**src/rtl/mmio_port_controller.sv**
```systemverilog
// Memory-mapped I/O port block: OUT, IN (synchronized), STATUS (W1C), TIMER.
// Ports: clk, reset (sync, active-high), Address/WriteData/MemWrite/MemRead
//   from the processor; PortIn pins; ReadData, IOSelect, PortOut, Irq out.
module mmio_port_controller #(
  parameter logic [31:0] IO_BASE  = 32'h1001_0040,
  parameter int          IN_WIDTH = 8
) (
  input  logic                clk,
  input  logic                reset,
  input  logic [31:0]         Address,
  input  logic [31:0]         WriteData,
  input  logic                MemWrite,
  input  logic                MemRead,
  input  logic [IN_WIDTH-1:0] PortIn,
  output logic [31:0]         ReadData,
  output logic                IOSelect,
  output logic [31:0]         PortOut,
  output logic                Irq
);

  logic [31:0]         out_q, out_d;
  logic [31:0]         tmr_q, tmr_d;
  logic                chg_q, chg_d;
  logic                tdone_q, tdone_d;
  logic [IN_WIDTH-1:0] s1_q, s1_d;
  logic [IN_WIDTH-1:0] s2_q, s2_d;
  logic [IN_WIDTH-1:0] prev_q, prev_d;

  logic [1:0]  offs;
  logic        sel_out, sel_in;
  logic        sel_stat, sel_tmr;
  logic        wr_en;
  logic        wr_out, wr_stat, wr_tmr;
  logic        chg_set, tdone_set;
  logic [31:0] rd_mux;
  logic        unused_addr;

  // Byte lane bits carry no meaning in a word-wide register window.
  assign unused_addr = ^Address[1:0];

  assign IOSelect = (Address[31:4] == IO_BASE[31:4]);
  assign offs     = Address[3:2];

  assign sel_out  = (offs == 2'd0);
  assign sel_in   = (offs == 2'd1);
  assign sel_stat = (offs == 2'd2);
  assign sel_tmr  = (offs == 2'd3);

  assign wr_en   = IOSelect & MemWrite;
  assign wr_out  = wr_en & sel_out;
  assign wr_stat = wr_en & sel_stat;
  assign wr_tmr  = wr_en & sel_tmr;

  // CHG fires once s2 and prev disagree, i.e. the 3rd edge after a pin change.
  assign chg_set   = (s2_q != prev_q);
  // Only a natural 1->0 decrement counts; a written load never does.
  assign tdone_set = ~wr_tmr & (tmr_q == 32'd1);

  always_comb begin
    rd_mux = 32'h0;
    unique case (1'b1)
      sel_out:  rd_mux = out_q;
      sel_in:   rd_mux = 32'(s2_q);
      sel_stat: rd_mux = {30'h0, tdone_q, chg_q};
      sel_tmr:  rd_mux = tmr_q;
      default:  rd_mux = 32'h0;
    endcase
  end

  // Reads come from the flops, so a same-cycle store returns the old value.
  assign ReadData = (IOSelect & MemRead) ? rd_mux : 32'h0;
  assign PortOut  = out_q;
  assign Irq      = chg_q | tdone_q;

  always_comb begin
    s1_d   = PortIn;
    s2_d   = s1_q;
    prev_d = s2_q;

    out_d = out_q;
    if (wr_out) begin
      out_d = WriteData;
    end

    tmr_d = tmr_q;
    if (wr_tmr) begin
      tmr_d = WriteData;
    end else if (tmr_q != 32'd0) begin
      tmr_d = tmr_q - 32'd1;
    end

    // Set beats a coincident write-1-to-clear.
    chg_d = chg_q;
    if (wr_stat & WriteData[0]) begin
      chg_d = 1'b0;
    end
    if (chg_set) begin
      chg_d = 1'b1;
    end

    tdone_d = tdone_q;
    if (wr_stat & WriteData[1]) begin
      tdone_d = 1'b0;
    end
    if (tdone_set) begin
      tdone_d = 1'b1;
    end
  end

  always_ff @(posedge clk) begin
    if (reset) begin
      out_q   <= '0;
      tmr_q   <= '0;
      chg_q   <= 1'b0;
      tdone_q <= 1'b0;
      s1_q    <= '0;
      s2_q    <= '0;
      prev_q  <= '0;
    end else begin
      out_q   <= out_d;
      tmr_q   <= tmr_d;
      chg_q   <= chg_d;
      tdone_q <= tdone_d;
      s1_q    <= s1_d;
      s2_q    <= s2_d;
      prev_q  <= prev_d;
    end
  end

endmodule

```
**config.mk**
```make
export PLATFORM = ihp-sg13g2
export DESIGN_NAME = mmio_port_controller
export DESIGN_NICKNAME = d
export VERILOG_FILES = /design/src/rtl/mmio_port_controller.sv
export SDC_FILE = /design/constraint.sdc
export NUM_CORES = 1
export LEC_CHECK = 0
export BUFFER_PORTS_ARGS = -buffer_cell sg13g2_buf_1
export CAP_MARGIN = 0
export CORE_ASPECT_RATIO = 1.4
export CORE_MARGIN = 17
export CORE_UTILIZATION = 43
export CTS_BUF_LIST = sg13g2_buf_8
export DETAILED_ROUTE_END_ITERATION = 10
export PLACE_DENSITY = 0.68
export SKIP_CTS_REPAIR_TIMING = 1
export SLEW_MARGIN = 20
export SYNTH_ARGS = -nofsm -noshare
export SYNTH_HDL_FRONTEND = slang
export SYNTH_SLANG_ARGS = --single-unit
```
**constraint.sdc**
```tcl
create_clock -name clk -period 2.2 [get_ports clk]
set_clock_uncertainty 0.05 [all_clocks]
set_input_delay 0.44 -clock clk [delete_from_list [all_inputs] [get_ports clk]]
set_output_delay 0.44 -clock clk [all_outputs]
set_load 0.01 [all_outputs]
```
==> flow_summary.toml, run 1 <==
[setup_path]
crit_required_ns = 2.24
worstSetupStartpointType = "primary input"
path_class = "in2reg"
endpoint_kind = "register"
worstPathArrival_ns = 2.09
timing.critical_path.fanout_max = 8

[synth]
number_of_distinct_library_cells_after_synthesis = 31
synth_area_leader_cell = "dfrbpq_1"
synth_seq_area_share_pct = 49.9
ys_dominant_reg_cell = "dfrbpq_1"
synth.ff_latch_count = 90
netlist.area_leader.share_pct = 49.9
avgSynthCellArea_um2 = 16.0
yosys_warn_count = 1
post_synth_main_area_contributors = "dfrbpq_1, nand2_1, nor2_1, a21oi_1, nor2b_1"
netlist_area_pre_place_mm2 = 0.00885
synthesis.instances = 552

[floorplan]
die-height_um = 204
design.portCount = 142
core.rowCount = 44
well_tap_count = 0
core_region_area_mm2 = 0.0200
die_w_um = 155
dieArea_mm2 = 0.0316
start_util_pct = 44.1

[routing]
dr_wl_metal4_um = 560
drt_first_iter_violations = 236
ant_nets = 0
wl_um = 20700
num_vias = 4447
wl_per_cell_um = 25.2
drt_pass1_iterations = 4
routed_via_density = 5.42
drc_errors = 0
drt-metal2-wl_um = 11400
wl_metal3_um = 8750

[timing]
hold-worst-slack_ns = 0.207
period_share_pct = 92.9
final_critical_period_ns = 2.04
setup_violations = 0
tns_ns = 0
slew-limit-headroom_pct = 83.3
setup_ws_post_layout_ns = 0.156
final_hold_viol_count = 0
maxSlewViolCount = 0
max_slew.worst_pin.slew_ns = 0.418
fanout_violations = 1
achievable-frequency_ghz = 0.489
rsz_0062_raised_after_global_routing = "false"

[global_routing]
grt_first_pass_wirelength_um = 31600
gr-total-overflow = 0
grt_util_all_layers_pct = 8.95
grt_start_max_net_pins = 17
grt_pass1_vias = 4573
antenna_found_initial = 0

[clocking]
tritoncts = "built"
tritoncts.num_buffers = 17
htreeDepth = 4
cts.reportedPaths.clkPinSlew_ns = 0.03
ctsLongestPathBuffers = 2
cts_num_sinks = 90
root_buffer = "buf_8"
insertion_delay_ns = 0.23

[place]
dp_worst_setup_slack_ns = 0.0442
gp_weighted_congestion = 0.633
place.detailed.instances = 794
place.detailed.hpwl_um = 16900
dpl-instance-area_mm2 = 0.0105
port_buffers = 139

[pwr]
vdd_ir_drop_max_mv = 7.46
static_leakage_power_uw = 0.603
pwr_density_cell_mw_per_mm2 = 446

[run]
timing.max_cap.violations = 0

[min_path]
hp-class = "reg2reg"

[run_status]
run_status = "finished with violations"
violations_in_the_final_reports = "fanout limit"

[final_layout]
stdcell_count = 821
postLayoutCellArea_mm2 = 0.0110
post_route_cells_drive_above_1_share_pct = 5.60
final_common_cell = "buf_1"
area_growth_pct = 24.3
final_nets = 893
antenna_cells_inserted = 0
final_cell_mix = "buf_1, dfrbpq_1, tiehi, nand2_1, nor2_1"
stage by stage:
step / util, % / power [uW]
finish: 54.9 / 4900
global route: 54.9 / 5130
global placement: 52.5 / 3870
CTS: 54.6 / 4910
detailed placement: 52.5 / 3900
floorplan: - / 3650
worst max-delay path: stages:
cell and delay [ns]:
buf_1 0.05, nor4_1 0.19, nand4_1 0.19, buf_1 0.10, buf_1 0.07, buf_1 0.07, buf_1 0.07, nor4_2 0.24
and2_2 0.26, buf_1 0.21, nand2_1 0.09, a21oi_1 0.09
cell usage after synthesis, drive strengths merged (9+ instances only):
cell,number
a21oi,40
inv,13
nor2b,37
nor3,39
nand4,9
nor2,75
mux2,10
xnor2,10
a22oi,30
dfrbpq,90
nand3,11
nand2,79
buf,41
nor4,15
o21ai,16
logic make-up (layout without fill, tap and decap cells):
| logic type | count (synthesis) | in the layout | share of synthesized area (%) |
|---|---|---|---|
| AND/OR/NAND/NOR | 291 | 291 | 29.4 |
| other | 1 | 90 | 0.0821 |
| multiplexers | 12 | 12 | 2.91 |
| XOR/XNOR | 15 | 15 | 2.46 |
| buffers and inverters | 54 | 234 | 5.35 |
| flip-flops | 90 | 90 | 49.9 |
| AO/OA/AOI/OAI | 89 | 89 | 9.92 |
where the power goes:
group          internal (uW)  total (uW)  switching, uW
logic                    498        1220            722
clock network            571         992            421
registers               2540        2690            157
total                   3600        4900           1300
layer usage:
metal | up-vias | track usage, % | share of wire [%]
Metal5 | - | 0 | 0.063
Metal2 | 1947 | 23.0 | 55
Metal4 | 2 | 0.268 | 2.7
Metal3 | 93 | 13.5 | 42
Metal1 | 2405 | - | -
sequential cells by signal (all words and copies together) (netlist names):
| signal | cells |
|---|---|
| PortOut | 32 |
| tmr_q | 32 |
| prev_d | 8 |
| prev_q | 8 |
| s1_q | 8 |
| chg_q | 1 |
| tdone_q | 1 |
path summary, 6_finish.rpt:
check / slack (ns) / depth (start not counted) / endpoint / start
worst min register to register: 0.21 / 1 / prev_d[6] / s1_q[6]
worst min-delay path: 0.21 / 1 / prev_d[6] / s1_q[6]
worst max-delay path: 0.16 / 12 / PortOut[21] / Address[31]
worst max register to register: 0.27 / 7 / tmr_q[5] / tmr_q[18]
area by class of cell:
cell class                      instances  area (um^2)
Timing Repair Buffer                  198         1460
Multi-Input combinational cell        407         3980
Inverter                               13         70.8
Tie cell                               90          653
Clock inverter                          6         32.7
Sequential cell                        90         4410
Clock buffer                           17          401
Fill cell                            1162         9040
(Power assumes the default switching activity.)
==> inputs of run 2 (changes only) <==
Settings changed: CTS_CLUSTER_DIAMETER set to 30, MAX_ROUTING_LAYER set to Metal4.
Clock period 2.2 ns to 2.1 ns, I/O delays scaled along.
==> run 2 against run 1 <==
Compared with the run above:
- the run still ends with fanout limit unresolved
- sequential cell count unchanged
- setup slack lost 0.12 ns
- via count is 1.1% higher
- die area unchanged
- critical path type is now in2out
- critical endpoint is now ReadData[30]
==> flow_summary.toml, run 2 (synthesized netlist as in run 1, its figures left out) <==
[run_status]
run_status = "finished with violations"
violations_in_the_final_reports = "fanout limit"

[floorplan]
start_util_pct = 44.1
die-height_um = 204
well_tap_count = 0
die_w_um = 155
core_region_area_mm2 = 0.0200
design.portCount = 142
core.rowCount = 44
dieArea_mm2 = 0.0316

[global_routing]
antenna_found_initial = 0
grt_pass1_vias = 4568
gr-total-overflow = 0
grt_start_max_net_pins = 17
grt_util_all_layers_pct = 12.3
grt_first_pass_wirelength_um = 31300

[final_layout]
post_route_cells_drive_above_1_share_pct = 7.13
final_nets = 899
final_common_cell = "buf_1"
final_cell_mix = "buf_1, dfrbpq_1, tiehi, nand2_1, nor2_1"
area_growth_pct = 25.9
postLayoutCellArea_mm2 = 0.0111
fillerInstances = 1177
antenna_cells_inserted = 0

[run]
timing.max_cap.violations = 0

[timing]
hold-worst-slack_ns = 0.209
achievable-frequency_ghz = 0.483
maxSlewViolCount = 0
final_hold_viol_count = 0
fanout_violations = 1
setup_violations = 0
slew-limit-headroom_pct = 84.1
setup_ws_post_layout_ns = 0.0307
max_slew.worst_pin.slew_ns = 0.398
final_critical_period_ns = 2.07
period_share_pct = 98.5

[clocking]
ctsLongestPathBuffers = 2
htreeDepth = 4
insertion_delay_ns = 0.24
root_buffer = "buf_8"
tritoncts = "built"
cts_num_sinks = 90
tritoncts.num_buffers = 17
cts.reportedPaths.clkPinSlew_ns = 0.03

[setup_path]
timing.critical_path.slowest_stage_cell = "nand4_1"
worstSetupStartpointType = "primary input"
worstPathCellList = "buf_1, nor4_2, nand4_1, nor3_2, nand2_1, buf_2, buf_2, nor2_1, buf_1"
rr_startpoint = "tmr_q[16]"
crit_required_ns = 1.63
rrSetupSlack_ns = 0.31
endpoint_kind = "output port"
path_class = "in2out"
timing.rr.end = "tmr_q[14]"
worst-r2r-cell-count = 7
critPathLaunch = "Address[17]"
worstPathArrival_ns = 1.60
max_stage_delay_ns = 0.24
timing.critical_path.fanout_max = 7

[pwr]
pwr_density_cell_mw_per_mm2 = 463
static_leakage_power_uw = 0.593
vdd_ir_drop_max_mv = 9.46

[routing]
wl_per_cell_um = 25.2
drt_first_iter_violations = 239
num_vias = 4498
drt_pass1_iterations = 4
routed_via_density = 5.44
drc_errors = 0
ant_nets = 0
wl_um = 20800

[place]
port_buffers = 139
place.detailed.hpwl_um = 16900
dp_worst_setup_slack_ns = 0.00582
gp_weighted_congestion = 0.800
dpl-instance-area_mm2 = 0.0106

[min_path]
worst_hold_path.endpoint = "prev_d[6]"
min-delay-start = "s1_q[6]"
hp-class = "reg2reg"
hold-path-cell-count = 1
[run 2: final cells by class]
class / instances / area [um^2] / area share (%)
multi-input combinational: 407 / 3980 / 35.8
tie: 90 / 653 / 5.87
sequential: 90 / 4410 / 39.6
inverter: 13 / 70.8 / 0.636
clock inverter: 6 / 32.7 / 0.293
clock buffer: 17 / 401 / 3.60
timing repair buffer: 204 / 1580 / 14.2
[run 2: power breakdown]
part | switching, uW | total [uW] | internal [uW]
registers | 168 | 2820 | 2660
clock network | 441 | 1040 | 598
logic | 749 | 1290 | 537
total | 1360 | 5150 | 3790
[run 2: critical path: cells and delay by family]
kind                   cells  cell delay (ns)
AND/OR/NAND/NOR            5             0.76
buffers and inverters      4             0.41
[run 2: per-stage QoR]
stage / instances / TNS, ns / utilization (%) / power [uW]
floorplan: 641 / 0 / - / 3830
global placement: 799 / 0 / 53.1 / 4070
detailed placement: 799 / 0 / 53.1 / 4100
CTS: 822 / 0 / 55.2 / 5160
global route: 827 / -0.631 / 55.6 / 5390
finish: 827 / 0 / 55.6 / 5150
[run 2: worst max-delay path by stage]
stage	to	slack, ns	depth (start not counted)
5_1_grt	ReadData[30]	-0.05	9
3_5_place_dp	ReadData[30]	0.006	9
2_1_floorplan	ReadData[10]	0.19	6
3_3_place_gp	PortOut[26]	0.11	10
6_report	ReadData[30]	0.03	9
4_1_cts	ReadData[30]	0.005	9
[run 2: routing by layer]
| layer | wire length [um] | vias to the layer above | track usage [%] | part of all wire, % |
|---|---|---|---|---|
| Metal5 | 0 | - | - | 0 |
| Metal4 | 640 | 0 | 0.127 | 3.1 |
| Metal3 | 8650 | 113 | 13.2 | 42 |
| Metal2 | 11500 | 1971 | 23.2 | 55 |
| Metal1 | - | 2414 | - | - |
==> inputs of run 3 (changes only) <==
Settings changed: CELL_PAD_IN_SITES_DETAIL_PLACEMENT set to 1, CELL_PAD_IN_SITES_GLOBAL_PLACEMENT set to 2, CORE_UTILIZATION 43 to 35, PLACE_DENSITY 0.68 to 0.83.
==> run 3 against run 2 <==
Compared with the run above:
- the run still ends with fanout limit unresolved
- cell area is 0.16% lower
- sequential share of layout area is 0.065 points higher
- sequential power hardly changed
- setup slack better by 0.12 ns
- total power is 1.5% higher
- global-route usage is 0.10 points lower
- non-clock buffer count is 4 lower
- critical path type unchanged
- largest power group unchanged
==> flow_summary.toml, run 3 (synthesized netlist as in run 1, its figures left out) <==
[run_status]
run_status = "finished with violations"
violations_in_the_final_reports = "fanout limit"

[timing]
maxSlewViolCount = 0
slew-limit-headroom_pct = 81.6
setup_violations = 0
final_hold_viol_count = 0
final_critical_period_ns = 1.95
tns_ns = 0
fanout_violations = 1
hold-worst-slack_ns = 0.207
max_slew.worst_pin.slew_ns = 0.461
achievable-frequency_ghz = 0.512
period_share_pct = 92.9

[clocking]
tritoncts = "built"
cts.reportedPaths.clkPinSlew_ns = 0.03
cts_num_sinks = 90
ctsLongestPathBuffers = 2
htreeDepth = 4
tritoncts.num_buffers = 17
insertion_delay_ns = 0.24
root_buffer = "buf_8"

[setup_path]
rrSetupSlack_ns = 0.23
timing.critical_path.slowest_stage_cell = "nand4_1"
crit_required_ns = 1.63
rr_startpoint = "tmr_q[16]"
timing.critical_path.fanout_max = 8
timing.rr.end = "tmr_q[8]"
worstPathCellList = "buf_1, nor4_2, nand4_1, nor3_2, nand2_1, buf_4, buf_1, nor2_1, buf_1"
worstSetupStartpointType = "primary input"
max_stage_delay_ns = 0.20
worst-r2r-cell-count = 7
endpoint_kind = "output port"
path_common_cell = "buf_1"
path_class = "in2out"
worstPathArrival_ns = 1.48

[global_routing]
gr-total-overflow = 0
grt_pass1_vias = 4872
antenna_found_initial = 0
grt_first_pass_wirelength_um = 36200
grt_start_max_net_pins = 17
grt_util_all_layers_pct = 12.2

[floorplan]
start_util_pct = 35.7
well_tap_count = 0
dieArea_mm2 = 0.0374
die-height_um = 222
core_region_area_mm2 = 0.0248
design.portCount = 142
core.rowCount = 49
die_w_um = 168

[final_layout]
fillerInstances = 1822
postLayoutCellArea_mm2 = 0.0111
post_route_cells_drive_above_1_share_pct = 7.41
final_nets = 895
antenna_cells_inserted = 0
final_cell_mix = "buf_1, dfrbpq_1, tiehi, nand2_1, nor2_1"
area_growth_pct = 25.7
final_common_cell = "buf_1"
postLayoutCoreUtil_pct = 44.8

[min_path]
min-delay-start = "s1_q[1]"
hp-class = "reg2reg"
hold-path-cell-count = 1
worst_hold_path.endpoint = "prev_d[1]"

[place]
place.detailed.hpwl_um = 19400
gp_weighted_congestion = 0.658
port_buffers = 139
dpl-instance-area_mm2 = 0.0106

[routing]
wl_per_cell_um = 29.0
drc_errors = 0
ant_nets = 0
drt_pass1_iterations = 4
drt_first_iter_violations = 243
num_vias = 4456
wl_um = 23900
routed_via_density = 5.41

[pwr]
pwr_density_cell_mw_per_mm2 = 470
vdd_ir_drop_max_mv = 5.91
static_leakage_power_uw = 0.811

[run]
timing.max_cap.violations = 0
run 3: cell count changes in the layout (fill, tap and decap cells not counted):
cell | before | now
buf_1 | 184 | 178
buf_2 | 13 | 12
buf_4 | 4 | 8
buf_8 | 20 | 19
run 3: how the worst max path moves through the flow:
stage                      startpoint  cells past startpoint           end  slack (ns)
after CTS                 Address[17]                      9   ReadData[2]        0.03
final                      Address[9]                      9  ReadData[15]        0.15
after detailed placement  Address[17]                      9   ReadData[2]        0.03
after floorplan            Address[9]                      6  ReadData[10]        0.19
after global routing      Address[23]                      9   ReadData[6]      -0.006
after global placement    Address[31]                      9   ReadData[6]        0.06
run 3: layer usage:
layer,track usage [%],vias up,wire length [um]
Metal3,12.2,50,9420
Metal1,-,2422,-
Metal2,24.2,1984,14000
Metal4,0,0,435
Metal5,-,-,0
run 3: worst max-delay path: cells and delay by family:
kind,cells,cell delay [ns]
and+or+nand+nor,5,0.64
buffers and inverters,4,0.42
run 3: stage by stage:
stage | cells | total power, uW | setup WS [ns]
floorplan | 641 | 3830 | 0.189
global placement | 800 | 4120 | 0.0594
detailed placement | 800 | 4170 | 0.0284
CTS | 823 | 5240 | 0.0252
global route | 823 | 5480 | -0.00634
finish | 823 | 5230 | 0.149
run 3: where the power goes:
group	internal, uW	switching (uW)	total, uW
logic	545	786	1330
clock network	599	464	1060
registers	2660	176	2830
run 3: layout make-up:
type                            count  area, um^2  area share [%]
Sequential cell                    90        4410            39.7
Multi-Input combinational cell    407        3980            35.8
Timing Repair Buffer              200        1560            14.1
Tie cell                           90         653            5.88
Clock buffer                       17         401            3.61
Inverter                           13        70.8           0.637
Clock inverter                      6        32.7           0.294
